This run uses the IHP SG13G2 PDK with a modified .lib file. The gates' delay, capacitance and power values were changed, so the results differ from those of the original IHP SG13G2. The other PDK files (.lef, .gds, wire RC) are unchanged.

===== src/rtl/piso_pkg.sv =====
// piso_pkg
// Shared definitions for the parallel-in/serial-out serializer.
//   state_t   : FSM encoding (PARITY is only reachable when PISO_PARITY_EN is defined)
//   cnt_w()   : width of the bit counter needed to count 0..width
//   MAX_WIDTH : largest supported word width
package piso_pkg;

    typedef enum logic [1:0] {
        IDLE   = 2'd0,
        SHIFT  = 2'd1,
        PARITY = 2'd2
    } state_t;

    localparam int MAX_WIDTH = 64;

    // The counter has to be able to hold the value WIDTH-1 for the terminal
    // compare; sizing it for WIDTH keeps the expression simple and safe.
    function automatic int cnt_w(input int width);
        return $clog2(width + 1);
    endfunction

endpackage


===== src/rtl/piso_serializer.sv =====
// piso_serializer
// Loads a WIDTH-bit word through a valid/ready handshake and shifts it out
// one bit per shift_en strobe, LSB- or MSB-first, with back-to-back frames.
// Optional even-parity trailer bit when the macro PISO_PARITY_EN is defined.
//
// Ports:
//   clk       : system clock, rising edge
//   rst       : synchronous active-high reset
//   in_valid  : in_data holds a word to load
//   in_ready  : a word can be accepted this cycle
//   in_data   : parallel word, sampled on the handshake edge
//   shift_en  : bit-rate strobe, advances one bit while a frame is active
//   ser_out   : serial data (IDLE_LEVEL when no frame is active)
//   ser_valid : ser_out carries frame data
//   busy      : a frame is in progress
//   done      : the final bit of the frame is consumed this cycle
module piso_serializer
    import piso_pkg::*;
#(
    parameter int   WIDTH      = 7,
    parameter bit   LSB_FIRST  = 1'b1,
    parameter logic IDLE_LEVEL = 1'b0
) (
    input  logic             clk,
    input  logic             rst,
    input  logic             in_valid,
    output logic             in_ready,
    input  logic [WIDTH-1:0] in_data,
    input  logic             shift_en,
    output logic             ser_out,
    output logic             ser_valid,
    output logic             busy,
    output logic             done
);

    localparam int CW = cnt_w(WIDTH);

    // Reject unsupported widths at elaboration time.
    if (WIDTH < 2 || WIDTH > MAX_WIDTH) begin : g_bad_width
        $error("piso_serializer: WIDTH=%0d outside legal range 2..%0d", WIDTH, MAX_WIDTH);
    end

    state_t           state;
    logic [WIDTH-1:0] sreg;
    logic [CW-1:0]    cnt;
    logic             last_data;
    logic             accept;

`ifdef PISO_PARITY_EN
    logic parity;
`endif

    // The last data bit is being consumed on this edge.
    assign last_data = (state == SHIFT) && (cnt == CW'(WIDTH - 1)) && shift_en;

    // The end of the frame moves to the parity strobe when the trailer is enabled;
    // in_ready follows it so a new word can be taken on that same edge.
`ifdef PISO_PARITY_EN
    assign done = (state == PARITY) && shift_en;
`else
    assign done = last_data;
`endif

    assign in_ready  = (state == IDLE) | done;
    assign accept    = in_valid & in_ready;
    assign busy      = (state != IDLE);
    assign ser_valid = (state != IDLE);

    // Output bit selection: the register always shifts toward the output end,
    // so the current bit is a fixed position of sreg.
    always_comb begin
        ser_out = IDLE_LEVEL;
        case (state)
            SHIFT:   ser_out = LSB_FIRST ? sreg[0] : sreg[WIDTH-1];
`ifdef PISO_PARITY_EN
            PARITY:  ser_out = parity;
`endif
            default: ser_out = IDLE_LEVEL;
        endcase
    end

    // FSM, shift register and bit counter. Loading a word always restarts the
    // counter, whether from IDLE or on the done edge of a previous frame, which
    // is what gives gap-free back-to-back frames.
    always_ff @(posedge clk) begin
        if (rst) begin
            state <= IDLE;
            sreg  <= '0;
            cnt   <= '0;
`ifdef PISO_PARITY_EN
            parity <= 1'b0;
`endif
        end else begin
            if (accept) begin
                state <= SHIFT;
                sreg  <= in_data;
                cnt   <= '0;
`ifdef PISO_PARITY_EN
                parity <= ^in_data;
`endif
            end else begin
                case (state)
                    IDLE: begin
                        state <= IDLE;
                    end
                    SHIFT: begin
                        if (shift_en) begin
                            if (LSB_FIRST) begin
                                sreg <= {1'b0, sreg[WIDTH-1:1]};
                            end else begin
                                sreg <= {sreg[WIDTH-2:0], 1'b0};
                            end
                            if (last_data) begin
`ifdef PISO_PARITY_EN
                                state <= PARITY;
`else
                                state <= IDLE;
`endif
                                cnt <= '0;
                            end else begin
                                cnt <= cnt + CW'(1);
                            end
                        end
                    end
`ifdef PISO_PARITY_EN
                    PARITY: begin
                        if (shift_en) begin
                            state <= IDLE;
                        end
                    end
`endif
                    default: begin
                        state <= IDLE;
                    end
                endcase
            end
        end
    end

endmodule


===== config.mk =====
export PLATFORM = ihp-sg13g2
export DESIGN_NAME = piso_serializer
export DESIGN_NICKNAME = d
export VERILOG_FILES = /design/src/rtl/piso_pkg.sv /design/src/rtl/piso_serializer.sv
export SDC_FILE = /design/constraint.sdc
export NUM_CORES = 1
export LEC_CHECK = 0
export ABC_AREA = 0
export BUFFER_PORTS_ARGS = -buffer_cell sg13g2_buf_2
export CORE_AREA = 35 35 98 101
export DETAILED_ROUTE_END_ITERATION = 7
export DIE_AREA = 0 0 133 136
export LIB_FILES = /design/modified/sg13g2_stdcell_typ_1p20V_25C.lib
export PLACE_DENSITY_LB_ADDON = 0.3
export SETUP_SLACK_MARGIN = 0.5
export SYNTH_ARGS = -nofsm -noshare
export SYNTH_HDL_FRONTEND = slang
export SYNTH_SLANG_ARGS = --single-unit

===== constraint.sdc =====
create_clock -name clk -period 1.63 [get_ports clk]
set_clock_uncertainty 0.2 [all_clocks]
set_input_delay 0.163 -clock clk [delete_from_list [all_inputs] [get_ports clk]]
set_output_delay 0.163 -clock clk [all_outputs]
set_load 0.05 [all_outputs]

===== ihp-sg13g2_excerpts/config.mk =====
# Excerpt of ihp-sg13g2/config.mk
# The design's config.mk overrides what is set with ?=.
export DONT_USE_CELLS += \
sg13g2_lgcp_1 \
sg13g2_sighold \
sg13g2_slgcp_1 \
sg13g2_dfrbp_2
export IO_PLACER_V ?= Metal2
export IO_PLACER_H ?= Metal3
export MIN_ROUTING_LAYER    ?= Metal2
export MAX_ROUTING_LAYER    ?= Metal5

===== ihp-sg13g2_excerpts/tech.lef =====
# Excerpt of ihp-sg13g2/lef/sg13g2_tech.lef
LAYER Metal1
  TYPE ROUTING ;
  DIRECTION HORIZONTAL ;
  PITCH 0.42 ;
  WIDTH 0.16 ;
END Metal1
LAYER Metal2
  TYPE ROUTING ;
  DIRECTION VERTICAL ;
  PITCH 0.48 ;
  WIDTH 0.20 ;
END Metal2
LAYER Metal3
  TYPE ROUTING ;
  DIRECTION HORIZONTAL ;
  PITCH 0.42 ;
  WIDTH 0.20 ;
END Metal3
LAYER Metal4
  TYPE ROUTING ;
  DIRECTION VERTICAL ;
  PITCH 0.48 ;
  WIDTH 0.20 ;
END Metal4
LAYER Metal5
  TYPE ROUTING ;
  DIRECTION HORIZONTAL ;
  PITCH 0.42 ;
  WIDTH 0.20 ;
END Metal5
# Excerpt of ihp-sg13g2/lef/sg13g2_stdcell.lef
SITE CoreSite
  CLASS CORE ;
  SIZE 0.48 BY 3.78 ;
END CoreSite

===== ihp-sg13g2_excerpts/setRC.tcl =====
# Excerpt of ihp-sg13g2/setRC.tcl
# Resistance in kohm and capacitance in pF, per um of wire. Final timing uses extracted values instead.
set_layer_rc -layer Metal2 -resistance 2.53519E-03 -capacitance 1.69121E-04
set_layer_rc -layer Metal3 -resistance 1.54329E-03 -capacitance 1.82832E-04
set_layer_rc -layer Metal4 -resistance 6.31424E-04 -capacitance 1.66454E-04
set_layer_rc -layer Metal5 -resistance 6.84051E-04 -capacitance 8.57431E-05
set_wire_rc -signal -resistance 2.07259E-03 -capacitance 1.73072E-04
set_wire_rc -clock -resistance 2.48603E-03 -capacitance 1.44812E-04

===== ihp-sg13g2_excerpts/modified/cells.lib =====
/* Modified .lib (not the original IHP SG13G2 values) */
/* Excerpt of the modified library that the flow read. It holds, for a selection of cell families,
   the type with the most instances after synthesis of run 1. Some cells of the worst setup path
   after layout of run 1 are included. Some of that path's arcs have their delay table, with only
   the index points near the path's slews and loads. The other tables are samples, cut to their
   first index points. Everything else is left out. */
/* /design/modified/sg13g2_stdcell_typ_1p20V_25C.lib (modified) */
library (sg13g2_stdcell_typ_1p20V_25C) {
  delay_model : table_lookup;
  capacitive_load_unit (1,pf);
  leakage_power_unit : "1pW";
  time_unit : "1ns";
  voltage_unit : "1V";
  nom_voltage : 1.2;
  power_lut_template (POWER_7x7ds1) {
    variable_1 : input_transition_time;
    variable_2 : total_output_net_capacitance;
  }
  lu_table_template (TIMING_DELAY_7x7ds1) {
    variable_1 : input_net_transition;
    variable_2 : total_output_net_capacitance;
  }
  power_lut_template (passive_POWER_7x1ds1) {
    variable_1 : input_transition_time;
  }
  cell (sg13g2_a21oi_1) {
    area : 9.072;
    cell_leakage_power : 95.0159;
    pin (Y) {
      direction : "output";
      function : "!((A1*A2)+B1)";
      timing () {
        related_pin : "A1";
        timing_sense : negative_unate;
        timing_type : combinational;
        cell_rise (TIMING_DELAY_7x7ds1) {
          index_1 ("0.0186, 0.0966, 0.174");
          index_2 ("0.001, 0.0234, 0.039");
          values ( \
            "0.0445647, 0.169768, 0.255299", \
            "0.0690154, 0.200604, 0.286538", \
            "0.0823998, 0.226529, 0.313557" \
          );
        }
      }
    }
    pin (A1) {
      direction : "input";
      capacitance : 0.00319476;
    }
    pin (A2) {
      direction : "input";
      capacitance : 0.00323246;
    }
    pin (B1) {
      direction : "input";
      capacitance : 0.00305099;
    }
  }
  cell (sg13g2_and2_1) {
    area : 9.072;
    cell_leakage_power : 180.269;
    pin (X) {
      direction : "output";
      function : "(A*B)";
      timing () {
        related_pin : "A";
        timing_sense : positive_unate;
        timing_type : combinational;
        cell_rise (TIMING_DELAY_7x7ds1) {
          index_1 ("0.0186, 0.0966");
          index_2 ("0.001, 0.0234");
          values ( \
            "0.0682864, 0.139134", \
            "0.101442, 0.173292" \
          );
        }
      }
    }
    pin (A) {
      direction : "input";
      capacitance : 0.00213575;
    }
    pin (B) {
      direction : "input";
      capacitance : 0.00213034;
    }
  }
  cell (sg13g2_buf_1) {
    area : 7.2576;
    cell_leakage_power : 140.103;
    pin (X) {
      direction : "output";
      function : "A";
    }
    pin (A) {
      direction : "input";
      capacitance : 0.00228602;
    }
  }
  cell (sg13g2_buf_2) {
    area : 9.072;
    pin (X) {
      direction : "output";
      function : "A";
      timing () {
        related_pin : "A";
        timing_sense : positive_unate;
        timing_type : combinational;
        cell_rise (TIMING_DELAY_7x7ds1) {
          index_1 ("0.0186, 0.0966, 0.174");
          index_2 ("0.001, 0.0468, 0.078");
          values ( \
            "0.0381264, 0.0858174, 0.115578", \
            "0.0635857, 0.112012, 0.141739", \
            "0.0800584, 0.129492, 0.159265" \
          );
        }
      }
    }
    pin (A) {
      direction : "input";
      capacitance : 0.00264545;
    }
  }
  cell (sg13g2_buf_4) {
    area : 14.5152;
    pin (X) {
      direction : "output";
      function : "A";
      timing () {
        related_pin : "A";
        timing_sense : positive_unate;
        timing_type : combinational;
        cell_rise (TIMING_DELAY_7x7ds1) {
          index_1 ("0.0186, 0.0966, 0.174, 0.3294");
          index_2 ("0.001, 0.0936");
          values ( \
            "0.0481866, 0.099601", \
            "0.0765422, 0.128761", \
            "0.0966069, 0.150507", \
            "0.126491, 0.18404" \
          );
        }
      }
    }
    pin (A) {
      direction : "input";
      capacitance : 0.00373917;
    }
  }
  cell (sg13g2_dfrbpq_1) {
    area : 48.9888;
    cell_leakage_power : 311.415;
    pin (Q) {
      direction : "output";
      function : "IQ";
      timing () {
        related_pin : "CLK";
        timing_sense : non_unate;
        timing_type : rising_edge;
        cell_rise (TIMING_DELAY_7x7ds1) {
          index_1 ("0.0186, 0.0966");
          index_2 ("0.001, 0.0234, 0.039");
          values ( \
            "0.103166, 0.146227, 0.174816", \
            "0.127963, 0.171403, 0.200068" \
          );
        }
      }
    }
    pin (CLK) {
      direction : "input";
      capacitance : 0.00299125;
      internal_power () {
        rise_power (passive_POWER_7x1ds1) {
          index_1 ("0.0186, 0.0966, 0.174");
          values ( \
            "0.0109363, 0.0105539, 0.01058" \
          );
        }
      }
    }
    pin (D) {
      direction : "input";
      capacitance : 0.00153319;
    }
    pin (RESET_B) {
      direction : "input";
      capacitance : 0.00549359;
    }
    ff (IQ,IQN) {
      clear : "RESET_B'";
      clocked_on : "CLK";
      next_state : "D";
    }
  }
  cell (sg13g2_inv_1) {
    area : 5.4432;
    cell_leakage_power : 52.9227;
    pin (Y) {
      direction : "output";
      function : "!(A)";
      timing () {
        related_pin : "A";
        timing_sense : negative_unate;
        timing_type : combinational;
        cell_fall (TIMING_DELAY_7x7ds1) {
          index_1 ("0.0186, 0.0966, 0.174");
          index_2 ("0.001, 0.0234, 0.039");
          values ( \
            "0.019685, 0.0714267, 0.105542", \
            "0.0392874, 0.116671, 0.153927", \
            "0.0499027, 0.150376, 0.19421" \
          );
        }
      }
    }
    pin (A) {
      direction : "input";
      capacitance : 0.00286745;
    }
  }
  cell (sg13g2_mux2_2) {
    area : 19.9584;
    cell_leakage_power : 197.947;
    pin (X) {
      direction : "output";
      function : "(!S*A0)+(S*A1)";
      timing () {
        related_pin : "A0";
        timing_sense : positive_unate;
        timing_type : combinational;
        cell_rise (TIMING_DELAY_7x7ds1) {
          index_1 ("0.0186, 0.0966, 0.174");
          index_2 ("0.001, 0.0468");
          values ( \
            "0.0639081, 0.119111", \
            "0.0906592, 0.14618", \
            "0.110093, 0.16678" \
          );
        }
      }
    }
    pin (A0) {
      direction : "input";
      capacitance : 0.00271664;
    }
    pin (A1) {
      direction : "input";
      capacitance : 0.00281776;
    }
    pin (S) {
      direction : "input";
      capacitance : 0.00494134;
    }
  }
  cell (sg13g2_nand3b_1) {
    area : 12.7008;
    cell_leakage_power : 83.4049;
    pin (Y) {
      direction : "output";
      function : "!(!A_N*B*C)";
      timing () {
        related_pin : "A_N";
        timing_sense : positive_unate;
        timing_type : combinational;
        cell_rise (TIMING_DELAY_7x7ds1) {
          index_1 ("0.0186, 0.0966");
          index_2 ("0.001, 0.0234");
          values ( \
            "0.0395337, 0.08604", \
            "0.0636098, 0.110572" \
          );
        }
      }
      internal_power () {
        related_pin : "C";
        rise_power (POWER_7x7ds1) {
          index_1 ("0.0186, 0.0966, 0.174");
          index_2 ("0.001, 0.0234");
          values ( \
            "0.00182773, 0.00184045", \
            "0.00167494, 0.00176284", \
            "0.00172409, 0.00171875" \
          );
        }
      }
    }
    pin (A_N) {
      direction : "input";
      capacitance : 0.00217811;
    }
    pin (B) {
      direction : "input";
      capacitance : 0.00291363;
    }
    pin (C) {
      direction : "input";
      capacitance : 0.00293004;
    }
  }
  cell (sg13g2_nor4_1) {
    area : 10.8864;
    cell_leakage_power : 76.8166;
    pin (Y) {
      direction : "output";
      function : "!(A+B+C+D)";
      timing () {
        related_pin : "A";
        timing_sense : negative_unate;
        timing_type : combinational;
        cell_rise (TIMING_DELAY_7x7ds1) {
          index_1 ("0.0186, 0.0966, 0.174");
          index_2 ("0.001, 0.0234");
          values ( \
            "0.0718394, 0.237213", \
            "0.0875198, 0.253377", \
            "0.0979674, 0.265349" \
          );
        }
      }
      internal_power () {
        related_pin : "D";
        rise_power (POWER_7x7ds1) {
          index_1 ("0.0186, 0.0966");
          index_2 ("0.001, 0.0234, 0.039");
          values ( \
            "0.00216791, 0.00235253, 0.00234548", \
            "0.00206624, 0.00221342, 0.00223186" \
          );
        }
      }
    }
    pin (A) {
      direction : "input";
      capacitance : 0.0023894;
    }
    pin (B) {
      direction : "input";
      capacitance : 0.0024024;
    }
    pin (C) {
      direction : "input";
      capacitance : 0.00237786;
    }
    pin (D) {
      direction : "input";
      capacitance : 0.00226607;
    }
  }
  cell (sg13g2_o21ai_1) {
    area : 9.072;
    cell_leakage_power : 165.898;
    pin (Y) {
      direction : "output";
      function : "!((A1+A2)*B1)";
      timing () {
        related_pin : "A2";
        timing_sense : negative_unate;
        timing_type : combinational;
        cell_rise (TIMING_DELAY_7x7ds1) {
          index_1 ("0.0186, 0.0966, 0.174");
          index_2 ("0.001, 0.0234, 0.039");
          values ( \
            "0.0409387, 0.151455, 0.226615", \
            "0.0615282, 0.176394, 0.251801", \
            "0.0759794, 0.200757, 0.27647" \
          );
        }
      }
    }
    pin (A1) {
      direction : "input";
      capacitance : 0.0032704;
    }
    pin (A2) {
      direction : "input";
      capacitance : 0.00324038;
    }
    pin (B1) {
      direction : "input";
      capacitance : 0.00311334;
    }
  }
  cell (sg13g2_tiehi) {
    area : 7.2576;
    cell_leakage_power : 36.001;
    pin (L_HI) {
      direction : "output";
      function : "1";
    }
  }
}

Results with the modified .lib:
; ---- Use of the excerpt's cells after synthesis of run 1
[synth_cell_usage]
columns = cell, n, total_area_um2
row1 = nor4_1, 12, 130.6
row2 = dfrbpq_1, 11, 538.9
row3 = nand3b_1, 9, 114.3
row4 = a21oi_1, 8, 72.6
row5 = o21ai_1, 8, 72.6
row6 = inv_1, 5, 27.2
row7 = and2_1, 3, 27.2
row8 = buf_1, 3, 21.8
row9 = mux2_2, 1, 20.0
row10 = buf_4, 1, 14.5
row11 = buf_2, 1, 9.1
row12 = tiehi, 1, 7.3
row13 = types not in the excerpt (11), 24, 232.2
row14 = all cells, 87, 1288.2

; ---- Slew, load and delay along the final worst setup path of run 1
; With extracted wires. A load is pins plus wire; the timer also models wire resistance, so a delay can differ from the table's value at that load.
[layout_launch]
kind = in2out
input_arrival_ns = 0.1630
[layout_path_arcs]
columns = cell, arc, edges, input_wire_delay_ns, in_slew_ns, fanout, load_pF, cell_delay_ns, t_out_ns
row1 = dlygate4sd3_1, A->X, rise->rise, 0.0000, 0.0001, 1, 0.0040, 0.2351, 0.3981
row2 = buf_2, A->X, rise->rise, 0.0000, 0.0258, 7, 0.0316, 0.0720, 0.4702
row3 = inv_1, A->Y, rise->fall, 0.0003, 0.0500, 1, 0.0034, 0.0342, 0.5047
row4 = o21ai_1, A2->Y, fall->rise, 0.0000, 0.0224, 3, 0.0144, 0.1082, 0.6130
row5 = buf_4, A->X, rise->rise, 0.0002, 0.1208, 1, 0.0550, 0.1128, 0.7260
[layout_capture]
arrival_ns = 0.7271
required_time_ns = 1.2670
path_slack_ns = 0.5399

Results with the modified .lib:
==> results.md, run 1 <==
* Status: finished, final reports clean
* Clock buffer depth at 2
* DRC at 0
* Synth Cell Area at 1290 um^2
* Reg clk slew, reported paths at ~0.05 ns
* Post-Syn Instances at 87
* Metal4 Track Usage GR at 0
* Die Span Y at approximately 140 um
* Initial DRC Count at 56
* Seq/Total Area, Yosys at 0.418
* DIE AREA at 18100 um^2
* Drt pass-1 iters at 6
* Setup Crit Path Kind: primary input to primary output
* Synth top area share at 0.418
* GRT Metal2 Usage at 0.0543
* Routed len/inst at 24.3 um
* Max-slew headroom at 0.929
* Area of the multi-input gates at 671 um^2
* Post-CTS Setup Inserts at 0
* Layout cell share with drive strength beyond 1 at 0.175
* PnR worst setup slack at 0.540 ns
* Placed cell count at 112
* GRT Residual Overflow at 0
* Fillers at between 200 and 250
* P_leak at 92.1 nW
* DR vias/cell at 6.10
* Core Rows at 16
* Pin count of the biggest net entering global routing at 9
* GR Layer Usage Metal3 at 0.0401
* Depth of the CTS H-tree at 1
* Yosys cell types at 23
* Leading cell type in the layout, fill and taps excluded: buf_2
* Syn_area_per_cell at 14.8 um^2
* Post-DRT Antenna Nets at 0
* Top Ports at 16
* Initial Util at 0.339
* Most frequent cells in the layout: buf_2, nor4_1, dfrbpq_1, tiehi, dlygate4sd3_1
* DP Area at approximately 1500 um^2
* Worst hold path type: flop to flop
* Leading area contributor after synthesis: dfrbpq_1
* Worst-path fanout max at 7
* Pins Over Slew Limit at 0
* RSZ-0062 raised after global routing: no
* Max-fanout violation count at 0
* Vias in the first global route at 763
* Post-route insts no fill at 126
* Arrival @ worst endpoint at 0.73 ns
* CP startpoint kind: primary input
* Crit path required time at 1.27 ns
* Global-route wire length before repair at approximately 4700 um
* Reg area at 539 um^2
* Root Buffer: buf_2
* TritonCTS clock tree: done
* Synth top area cells: dfrbpq_1, nor4_1, nand3b_1, a21oi_1, o21ai_1
* Period utilization at 0.669
* Core Util, Final at 0.445
* Setup TNS at 0 ns
* PwrDens at 326 nW/um^2
* Peak supply drop at 0.00220 V
* Post-Place Setup Slack at between 0.6 and 0.7 ns
* Overall routed net length at 3060 um
* Core footprint at ~3800 um^2
* Sink Count at 11
* Post-detail-place hpwl at 2240 um
* Smallest hold slack at 0.00210 ns
* Synth warn at 1
* Max Clock Freq at slightly above 900 MHz
* Buffers on Ports at 15
* Nets@finish at 138
* Yosys reg bits at 11
* Crit end category: primary output
* Antenna Cells at 0
* Final Hold Viols at 0
* Total CTS buffers at 3
* Well Taps at 0
* Die X at between 100 and 150 um
* Total track usage at 0.0232
* Slew @ Worst Pin at 0.177 ns
* MaxCap Viol Count at 0
* Skew-Pair Late Insertion Delay at 0.12 ns
* Via count at between 700 and 800
* GR peak layer: Metal2
* Period minus WS final at ~1.1 ns
* Final instance area at about 1700 um^2
* Setup violators final at 0
* Area growth syn-to-layout at 31.4%
* Design Power at 552 uW
* Initial antenna violation count at 0
* GP Congestion at between 0.4 and 0.5
final timing paths:
kind / from / to / cells after the start / slack (ns)
max: shift_en / in_ready / 5 / 0.54
min: sreg[1]$_SDFFE_PP0P_ / sreg[1]$_SDFFE_PP0P_ / 2 / 0.002
max reg2reg: state[0]$_SDFFE_PP0P_ / cnt[1]$_SDFFE_PP0P_ / 6 / 0.68
min reg2reg: sreg[1]$_SDFFE_PP0P_ / sreg[1]$_SDFFE_PP0P_ / 2 / 0.002
logic make-up (layout without fill, tap and decap cells):
family                 after synthesis  after routing  share of synthesized area
AO/OA/AOI/OAI                       20             20                      0.155
buffers and inverters               10             39                     0.0563
flip-flops                          11             11                      0.418
AND/OR/NAND/NOR                     43             43                      0.335
multiplexers                         2              2                     0.0296
other                                1             11                    0.00563
where the power goes:
part           internal (mW)  switching (mW)
Combinational         0.0296          0.0481
Sequential             0.379         0.00667
Clock                 0.0226          0.0655
Total                  0.431           0.120
cell usage after synthesis:
master / number
buf_2: 1
and4_1: 1
nand3b_1: 9
nor2b_1: 1
nand4_1: 1
o21ai_1: 8
and2_1: 3
a21oi_1: 8
nand2_1: 3
mux2_2: 1
a21o_1: 2
buf_4: 1
a221oi_1: 2
nand2b_1: 2
dfrbpq_1: 11
nor4_1: 12
buf_1: 3
tiehi: 1
inv_1: 5
mux2_1: 1
nand2_2: 1
nor2_1: 9
nor3_1: 1
flip-flops by register name, summed over array words and instances (netlist names):
| register | cells |
|---|---|
| cnt | 3 |
| sreg | 7 |
| state | 1 |
final cells by class:
type,instances,area share
tie cells,11,0.0472
clock buffers,3,0.0161
inverters,5,0.0161
multi-input cells,65,0.397
flip-flops and latches,11,0.318
clock inverters,1,0.00322
repair buffers,30,0.203
critical path, stage by stage:
cell	delay [ns]
dlygate4sd3_1	0.24
buf_2	0.07
inv_1	0.03
o21ai_1	0.11
buf_4	0.11
metal layers:
layer / wire length [um] / share of wire
Metal5: 0 / 0
Metal4: 121 / 0.040
Metal2: 1550 / 0.51
Metal3: 1390 / 0.45
timing repair:
action | in CTS | in global routing
hold buffers | 10 | 0
resized for setup | 0 | 3
endpoints found under the hold margin | 8 | 0
setup endpoints to repair | 0 | 5
Note: power is estimated with default switching activity, not from simulation.
==> run 2, diff against run 1 <==
==> constraint.sdc (replaced) <==
create_clock -name clk -period 1 [get_ports clk]
set_clock_uncertainty 0.2 [all_clocks]
set_input_delay 0.1 -clock clk [delete_from_list [all_inputs] [get_ports clk]]
set_output_delay 0.1 -clock clk [all_outputs]
set_load 0.05 [all_outputs]
Results with the modified .lib:
==> results.md, run 2 (synthesis results as in run 1) <==
* Drt pass-1 iters at 4 (-2)
* Die X at 133 um (unchanged)
* Post-DRT Antenna Nets at 0 (unchanged)
* Most frequent cells in the layout: buf_2, tiehi, buf_1
* Biggest register: sreg
* Initial DRC Count at 26 (-54%)
* Critical Path Max Stage Delay at 0.13 ns (-0.11 ns)
* Clock buffer depth at 2 (unchanged)
* TritonCTS clock tree: done
* DRT Metal2 WL at 2000 um (+29%)
* PnR worst setup slack at 0.131 ns (-0.409 ns)
* Worst hold path type: primary input to flop
* Reg clk slew, reported paths at 0.05 ns (about the same)
* Depth of the CTS H-tree at 1 (unchanged)
* DIE AREA at 18100 um^2 (unchanged)
* Fillers at 211 (-14%)
* Failing checks: hold timing
* Skew-Pair Late Insertion Delay at 0.11 ns (about the same)
* RSZ-0062 raised after global routing: yes
* Area of the multi-input gates at 844 um^2 (+26%)
* Design Power at 931 uW (+69%)
* DP Area at 1500 um^2 (+0.98%)
* Final Hold Viols at 10 (+10)
* Well Taps at 0 (unchanged)
* Total track usage at 0.0249 (+0.00172)
* Status: complete, but fails checks
* Setup violators final at 0 (unchanged)
* GRT Residual Overflow at 0 (unchanged)
* Core Util, Final at 0.553 (+0.108)
* Nets@finish at 148 (+7.2%)
* Slowest CP cell: dfrbpq_2
* Reg area at 546 um^2 (+1.3%)
* PwrDens at 443 nW/um^2 (+36%)
* Buffers on Ports at 15 (unchanged)
* Top flop regs: sreg (7), cnt (3), state (1)
* Top Ports at 16 (unchanged)
* Core Rows at 16 (unchanged)
* GP Congestion at 0.479 (+3.0%)
* CP startpoint kind: flop
* Period minus WS final at 0.869 ns
* Period utilization at 0.869
* Leading cell type in the layout, fill and taps excluded: buf_2
* Slew @ Worst Pin at 0.246 ns (+0.0687 ns)
* Post-Place Setup Slack at 0.189 ns (-0.451 ns)
* Die Span Y at 136 um (unchanged)
* Overall routed net length at 3490 um (+14%)
* Crit path required time at 0.70 ns (-0.57 ns)
* Pin count of the biggest net entering global routing at 9 (unchanged)
* Via count at 780 (+1.6%)
* Crit end category: primary output
* Smallest hold slack at -0.123 ns (-0.125 ns)
* Peak supply drop at 0.00297 V (+35%)
* Antenna Cells at 0 (unchanged)
* Setup TNS at 0 ns (unchanged)
* Max-slew headroom at 0.902 (-0.0274)
* Root Buffer: buf_2
* Initial antenna violation count at 0 (unchanged)
* CP bufs+invs at 1 (-3)
* Metal3 routed wirelength at 1380 um (-0.29%)
* Routed Metal4 length at 97 um (-20%)
* Arrival @ worst endpoint at 0.57 ns (-0.16 ns)
* Global-route wire length before repair at 4950 um (+6.2%)
* MaxCap Viol Count at 0 (unchanged)
* P_leak at 88.6 nW (-3.8%)
* Core footprint at 3800 um^2 (unchanged)
* Vias in the first global route at 795 (+4.2%)
* Initial Util at 0.339 (unchanged)
* Max Clock Freq at ~1200 MHz
* Worst-path fanout max at 2 (-5)
* DRC at 0 (unchanged)
* Post-detail-place hpwl at 2270 um (+1.6%)
* Layout cell share with drive strength beyond 1 at 0.463 (+0.289)
* Setup Crit Path Kind: flop to primary output
* Pins Over Slew Limit at 0 (unchanged)
* Placed cell count at 113 (+0.89%)
* Max reg flops at 7 (unchanged)
* Area growth syn-to-layout at 63.2%
* Routed len/inst at 25.6 um (+5.5%)
* Crit-path cells: nand3b_1 > o21ai_1 > buf_4
* Post-route insts no fill at 136 (+7.9%)
* Final instance area at 2100 um^2 (+24%)
* Total CTS buffers at 3 (unchanged)
* Sink Count at 11 (unchanged)
* DR vias/cell at 5.74 (-5.9%)
* Max-fanout violation count at 0 (unchanged)
* Delay-heaviest family, CP: flip-flops
[run 2: routing by layer]
metal   vias to the layer above  GRT usage  part of all wire
Metal1                      415          -                 -
Metal2                      343     0.0629              0.57
Metal3                       22     0.0395              0.40
Metal4                        0          0             0.028
Metal5                        -          0                 0
[run 2: layout make-up]
class / instances / share of cell area
tie: 11 / 0.0380
timing repair buffer: 40 / 0.273
multi-input combinational: 65 / 0.401
clock buffer: 3 / 0.0129
inverter: 5 / 0.0129
sequential: 11 / 0.260
clock inverter: 1 / 0.00259
[run 2: worst register-to-register path, stage delays in order, from the launching register on]
cell	delay, ns
dfrbpq_2	0.13
nand3b_1	0.10
o21ai_1	0.12
buf_1	0.06
buf_2	0.05
a21o_1	0.08
[run 2: repair_timing]
action / in CTS / in global routing
pin swaps: 16 / 0
setup buffers: 15 / 4
endpoints found under the setup margin: 16 / 16
endpoints found under the hold margin: 10 / 10
gates resized for setup: 43 / 10
[run 2: power breakdown]
group | internal [mW] | switching, mW
registers | 0.621 | 0.00995
clock network | 0.0367 | 0.0993
logic | 0.0663 | 0.0983
total | 0.724 | 0.208
[run 2: final timing paths]
| check | slack [ns] | endpoint | depth (start not counted) | startpoint |
|---|---|---|---|---|
| max reg2reg | 0.18 | sreg[6]$_SDFFE_PP0P_ | 5 | cnt[0]$_SDFFE_PP0P_ |
| max | 0.13 | in_ready | 3 | cnt[0]$_SDFFE_PP0P_ |
| min reg2reg | 0 | sreg[3]$_SDFFE_PP0P_ | 2 | sreg[3]$_SDFFE_PP0P_ |
| min | -0.12 | state[0]$_SDFFE_PP0P_ | 2 | rst |
